==> src/rtl/masked_serial_layer.sv <==
// masked_serial_layer: one fully-connected layer evaluated one neuron at a
// time on a single shared MAC unit. The running sum is kept as two
// arithmetic shares that are re-masked with fresh randomness every cycle.
// The sum is recombined only in the combinational output path.
//
// Ports:
//   clk, rst           clock, asynchronous active-high reset
//   start, inputs_flat start pulse (honoured in IDLE only), input vector
//   busy               high while a layer pass is in progress
//   w_addr, w_data     weight fetch (data returns one cycle after address)
//   b_addr, b_data     bias fetch (data returns one cycle after address)
//   rnd                fresh mask word, consumed on every MAC cycle
//   out_valid/ready    result stream handshake
//   out_data, out_idx  neuron result and its index
//   done               one-cycle pulse after the last result handshake
module masked_serial_layer #(
    parameter int INPUT_SIZE  = 10,
    parameter int OUTPUT_SIZE = 10,
    parameter int WIDTH       = 16,
    parameter int FRAC_BITS   = 8,
    parameter int ACC_WIDTH   = 2*WIDTH+8,
    parameter bit RELU_EN     = 1'b1,
    localparam int WA = (INPUT_SIZE*OUTPUT_SIZE > 1) ?
                        $clog2(INPUT_SIZE*OUTPUT_SIZE) : 1,
    localparam int NW = (OUTPUT_SIZE > 1) ? $clog2(OUTPUT_SIZE) : 1
) (
    input  logic                        clk,
    input  logic                        rst,
    input  logic                        start,
    input  logic [INPUT_SIZE*WIDTH-1:0] inputs_flat,
    output logic                        busy,
    output logic [WA-1:0]               w_addr,
    input  logic [WIDTH-1:0]            w_data,
    output logic [NW-1:0]               b_addr,
    input  logic [WIDTH-1:0]            b_data,
    input  logic [ACC_WIDTH-1:0]        rnd,
    output logic                        out_valid,
    input  logic                        out_ready,
    output logic [WIDTH-1:0]            out_data,
    output logic [NW-1:0]               out_idx,
    output logic                        done
);

    localparam logic [1:0] S_IDLE  = 2'd0;
    localparam logic [1:0] S_MAC   = 2'd1;
    localparam logic [1:0] S_FINAL = 2'd2;
    localparam logic [1:0] S_OUT   = 2'd3;

    localparam int KW = $clog2(INPUT_SIZE+1);

    localparam logic signed [ACC_WIDTH-1:0] SAT_HI =
        {{(ACC_WIDTH-WIDTH+1){1'b0}}, {(WIDTH-1){1'b1}}};
    localparam logic signed [ACC_WIDTH-1:0] SAT_LO =
        {{(ACC_WIDTH-WIDTH+1){1'b1}}, {(WIDTH-1){1'b0}}};

    logic [1:0]                  state;
    logic [KW-1:0]               k;
    logic [NW-1:0]               neuron;
    logic [WA-1:0]               w_base;
    logic [INPUT_SIZE*WIDTH-1:0] in_lat;
    logic [INPUT_SIZE*WIDTH-1:0] in_rot;
    logic [ACC_WIDTH-1:0]        s0;
    logic [ACC_WIDTH-1:0]        s1;
    logic [WIDTH-1:0]            bias;

    logic signed [2*WIDTH-1:0]   prod;
    logic [ACC_WIDTH-1:0]        p;
    logic [ACC_WIDTH-1:0]        sum;
    logic signed [ACC_WIDTH-1:0] scaled;
    logic signed [ACC_WIDTH-1:0] r_full;
    logic [WIDTH-1:0]            r_sat;
    logic                        k_last;

    // The input latch rotates one element per product, so the element
    // needed next is always in the low slot; after INPUT_SIZE products it
    // is back in its original order for the next neuron.
    generate
        if (INPUT_SIZE > 1) begin : g_rot
            assign in_rot = {in_lat[WIDTH-1:0],
                             in_lat[INPUT_SIZE*WIDTH-1:WIDTH]};
        end else begin : g_norot
            assign in_rot = in_lat;
        end
    endgenerate

    assign k_last = (k == KW'(INPUT_SIZE));

    assign prod = $signed(in_lat[WIDTH-1:0]) * $signed(w_data);
    assign p    = {{(ACC_WIDTH-2*WIDTH){prod[2*WIDTH-1]}}, prod};

    // Only place the two shares are ever combined.
    assign sum    = s0 + s1;
    assign scaled = $signed(sum) >>> FRAC_BITS;
    assign r_full = scaled + {{(ACC_WIDTH-WIDTH){bias[WIDTH-1]}}, bias};

    always_comb begin
        r_sat = r_full[WIDTH-1:0];
        if (r_full > SAT_HI) begin
            r_sat = {1'b0, {(WIDTH-1){1'b1}}};
        end else if (r_full < SAT_LO) begin
            r_sat = {1'b1, {(WIDTH-1){1'b0}}};
        end
        if (RELU_EN && r_sat[WIDTH-1]) begin
            r_sat = '0;
        end
    end

    assign w_addr = (state == S_MAC && !k_last) ? w_base + WA'(k) : '0;
    assign b_addr = neuron;

    always_ff @(posedge clk or posedge rst) begin
        if (rst) begin
            state     <= S_IDLE;
            k         <= '0;
            neuron    <= '0;
            w_base    <= '0;
            in_lat    <= '0;
            s0        <= '0;
            s1        <= '0;
            bias      <= '0;
            busy      <= 1'b0;
            out_valid <= 1'b0;
            out_data  <= '0;
            out_idx   <= '0;
            done      <= 1'b0;
        end else begin
            done <= 1'b0;
            case (state)
                S_IDLE: begin
                    if (start) begin
                        in_lat <= inputs_flat;
                        neuron <= '0;
                        w_base <= '0;
                        k      <= '0;
                        s0     <= '0;
                        s1     <= '0;
                        busy   <= 1'b1;
                        state  <= S_MAC;
                    end
                end
                S_MAC: begin
                    // Cycle 0 only issues the first fetch; products
                    // start once the first weight has returned.
                    if (k != '0) begin
                        s0     <= s0 + p + rnd;
                        s1     <= s1 - rnd;
                        in_lat <= in_rot;
                    end
                    if (k == KW'(1)) begin
                        bias <= b_data;
                    end
                    if (k_last) begin
                        k     <= '0;
                        state <= S_FINAL;
                    end else begin
                        k <= k + 1'b1;
                    end
                end
                S_FINAL: begin
                    out_data  <= r_sat;
                    out_idx   <= neuron;
                    out_valid <= 1'b1;
                    state     <= S_OUT;
                end
                S_OUT: begin
                    if (out_ready) begin
                        out_valid <= 1'b0;
                        if (neuron == NW'(OUTPUT_SIZE-1)) begin
                            done  <= 1'b1;
                            busy  <= 1'b0;
                            state <= S_IDLE;
                        end else begin
                            neuron <= neuron + 1'b1;
                            w_base <= w_base + WA'(INPUT_SIZE);
                            s0     <= '0;
                            s1     <= '0;
                            state  <= S_MAC;
                        end
                    end
                end
                default: state <= S_IDLE;
            endcase
        end
    end

endmodule

==> config.mk <==
export PLATFORM = asap7
export DESIGN_NAME = masked_serial_layer
export DESIGN_NICKNAME = d
export VERILOG_FILES = /design/src/rtl/masked_serial_layer.sv
export SDC_FILE = /design/constraint.sdc
export NUM_CORES = 2
export LEC_CHECK = 0
export ABC_AREA = 0
export CAP_MARGIN = 25
export CORE_MARGIN = 1
export CORE_UTILIZATION = 40
export CORNER = TC
export CTS_CLUSTER_DIAMETER = 15
export DETAILED_ROUTE_END_ITERATION = 7
export DONT_BUFFER_PORTS = 1
export HOLD_SLACK_MARGIN = 3.0
export PLACE_DENSITY = 0.63
export RECOVER_POWER = 25
export SLEW_MARGIN = 20
export SYNTH_ARGS = -nofsm -noshare
export SYNTH_HDL_FRONTEND = slang
export SYNTH_SLANG_ARGS = --single-unit
==> constraint.sdc <==
# times in ps, capacitances in fF
create_clock -name clk -period 2010 [get_ports clk]
set_input_delay 0 -clock clk [delete_from_list [all_inputs] [get_ports clk]]
set_output_delay 0 -clock clk [all_outputs]
set_load 2 [all_outputs]
==> flow_metrics.env <==
export IMPL_ys_async_sr_fraction_pct=100
export IMPL_fin_cells=5408
export IMPL_cts_sinks=294
export IMPL_synthToLayoutAreaGrowth_pct=20.4
export IMPL_min_path_cells=5
export IMPL_ys_seq_elements=294
export IMPL_drc=0
export IMPL_synthSimpleGateAreaFrac_pct=19.5
export IMPL_viasPerCell=7.19
export IMPL_status="finished with violations"
export IMPL_rows=129
export IMPL_clock_latency_ps=100
export IMPL_num_vias=38880
export IMPL_top_level_ports=270
export IMPL_slew_viol_final=96
export IMPL_ys_seq_area_share_pct=22.7
export IMPL_cts_buffers=20
export IMPL_ys_flop_type="DFFASRHQNx1"
export IMPL_report_final_setup_viol=0
export IMPL_tightestPinTransition_ps=455
export IMPL_period_share_pct=93.8
export IMPL_first_pass_iters=4
export IMPL_violations="max-slew violations"
export IMPL_coreArea_sq_um=1220
export IMPL_cts_tree="built"
export IMPL_start_util_pct=40.3
export IMPL_required_ps=2076
export IMPL_grt_overflow_total=0
export IMPL_wl_m2_um=4260
export IMPL_cp_max_fo=20
export IMPL_hold_violations=0
export IMPL_finalClockSkew_ps=13.9
export IMPL_grt_pass1_wl_um=17300
export IMPL_path_class="reg2reg"
export IMPL_cp_slowest_cell="FAx1"
export IMPL_synth_compound_area_share_pct=21.1
export IMPL_clock_fmax_mhz=530
export IMPL_clock_root_buffer="BUFx8"
export IMPL_place_inst=4246
export IMPL_ff2ff_path_depth=45
export IMPL_synth_comb_area_leader="compound AO/OA/AOI/OAI gates"
export IMPL_drt_iter0_drc=1002
export IMPL_cpPeakStageDelay_ps=158
export IMPL_synth_xor_area_share_pct=12.8
export IMPL_synth_adder_area_share_pct=15.5
export IMPL_min_path_type="in2reg"
export IMPL_cp_end_kind="flop"
export IMPL_clockBufferDepth=3
export IMPL_finalCriticalPeriod_ps=1886
export IMPL_dp_hpwl_um=8250
export IMPL_fin_setup_tns_ps=0
export IMPL_grt_pass1_vias=33567
export IMPL_cts_post_setup_buffers_inserted=0
export IMPL_num_fill_cells=5836
export IMPL_grt_usage_pct=9.58
export IMPL_drv_cap=0
export IMPL_avgSynthCellArea_sq_um=0.128
export IMPL_drive_gt1_share_pct=49.2
export IMPL_rsz0062_at_grt="false"
export IMPL_wl_m4_um=1270
export IMPL_yosysUniqueCellTypes=48
export IMPL_ant_nets=0
export IMPL_final_nets=5589
export IMPL_n_antenna_cell=0
export IMPL_place_gp_congestion=0.588
export IMPL_die_h_um=37.0
export IMPL_yosysWarnings=1
export IMPL_netlist_area_sq_um=491
export IMPL_arrival_ps=1952
export IMPL_wl_um=12000
export IMPL_cpMostUsedCell="MAJx2"
export IMPL_wl_m3_um=6020
export IMPL_fp_dieArea_sq_um=1370
export IMPL_cp_start_kind="flop"
export IMPL_port_buffers=0
export IMPL_cts_clk_slew_worst_paths_ps=17
export IMPL_grt_max_degree=154
export IMPL_wl_per_cell_um=2.21
export IMPL_die_w_um=37.0
export IMPL_relSlewSlack_pct=-42.3
export IMPL_htree_levels=1
export IMPL_synth_cells=3828
## final cells by class
| class | count | area, sq um | area share, % |
|---|---|---|---|
| clock buffer | 22 | 6.23 | 1.05 |
| multi-input combinational | 2752 | 339 | 57.2 |
| timing repair buffer | 1147 | 86.2 | 14.6 |
| clock inverter | 14 | 2.22 | 0.375 |
| inverter | 561 | 24.5 | 4.15 |
| sequential | 294 | 111 | 18.8 |
| tie | 295 | 12.9 | 2.18 |
| tap | 323 | 9.42 | 1.59 |
## layer usage
layer / part of all wire (%) / vias to the layer above / global-route usage (%)
M7: 0 / - / 0
M6: 0 / 0 / 0
M5: 3.3 / 0 / 1.56
M4: 11 / 281 / 2.32
M3: 50 / 2525 / 19.5
M2: 36 / 21959 / 23.3
M1: - / 14115 / -
## worst paths after layout
check	start	endpoint	slack, ps
min in group asynchronous	rst	in_lat[94]	31
hold / removal	rnd[36]	s0[37]	4
setup / recovery	in_lat[0]	s0[39]	124
hold reg to reg	busy	busy	61
setup reg to reg	in_lat[0]	s0[39]	124
max in group asynchronous	rst	s1[35]	1768
## synth_stat cells, types with 2 or more instances
library cell | n | area share [%]
INVx1 | 561 | 5.0
AND2x2 | 330 | 5.9
NAND2x1 | 301 | 5.4
DFFASRHQNx1 | 294 | 23
FAx1 | 282 | 12
XNOR2x2 | 232 | 7.6
BUFx2 | 208 | 3.1
OA211x2 | 208 | 4.9
AOI21x1 | 192 | 4.6
XOR2x2 | 155 | 5.1
MAJx2 | 140 | 3.7
AO21x1 | 128 | 2.3
OA21x2 | 115 | 2.4
NOR2x1 | 97 | 1.7
AND3x1 | 90 | 1.6
OR2x2 | 87 | 1.5
OR3x1 | 74 | 1.3
OAI21x1 | 61 | 1.4
AO22x1 | 34 | 0.91
OAI22x1 | 33 | 0.98
OR4x1 | 28 | 0.58
AO221x1 | 23 | 0.68
AND4x1 | 21 | 0.44
OA22x2 | 16 | 0.47
AO32x1 | 12 | 0.28
OA31x2 | 11 | 0.49
AOI211x1 | 10 | 0.36
OR5x1 | 10 | 0.24
AO211x2 | 9 | 0.43
AO31x2 | 9 | 0.43
NAND3x1 | 8 | 0.26
AND5x1 | 7 | 0.17
NOR3x1 | 7 | 0.23
BUFx6f | 6 | 0.18
XNOR2x1 | 6 | 0.21
AOI221x1 | 4 | 0.17
AOI22x1 | 3 | 0.089
BUFx3 | 3 | 0.053
OA222x2 | 3 | 0.11
OA221x2 | 2 | 0.095
## per-stage QoR
stage | hold WS, ps | area [sq um] | util, % | setup slack [ps]
after global routing | 2.97 | 592 | 48.5 | 52.1
after global placement | 10.8 | 499 | 40.9 | 175
after CTS | -67.2 | 571 | 46.8 | 126
after floorplan | 10.7 | 504 | - | 364
final | 3.95 | 592 | 48.5 | 124
after detailed placement | 11.0 | 499 | 41.0 | 155
## critical path, delay by kind of cell (launching register included)
family,cells,cell delay (ps)
xor+xnor,2,81
buf+inv,4,159
flops,1,95
simple gates,9,288
fa+ha+maj,18,873
compound gates,12,348
## logic make-up after synthesis
| group | Yosys count |
|---|---|
| and+or+nand+nor | 1063 |
| adders and majority gates | 422 |
| DFF | 294 |
| buffers and inverters | 780 |
| AOI/OAI and AO/OA | 874 |
| other | 2 |
| xor gates and xnor gates | 393 |
## layout by cell type, fill, tap and decap left out, drive strengths merged, types with 87 or more instances in the layout
cell	synthesis	routed
XNOR2	238	238
INV	561	572
BUF	219	1169
TIEHI	1	294
FA	282	282
AND2	330	330
DFFASRHQN	294	294
NAND2	302	302
XOR2	155	155
NOR2	97	97
AOI21	192	192
OA211	208	208
AND3	90	90
OR2	87	87
OA21	115	115
MAJ	140	140
AO21	128	128
## state kept, by name (all words and copies together) (netlist names), 2 cells and up
register and cells:
w_base 6, k 4, bias 16, in_lat 160
s0 40, out_data 15, b_addr 4, state 2
out_idx 4, s1 40
## repair_timing
item	in CTS	in global routing
hold buffers	861	258
endpoints found under the setup margin	0	0
endpoints found under the hold margin	340	228
Power is not shown: default switching activity piles up to over one toggle a cycle in this logic, so the estimate is an artifact.
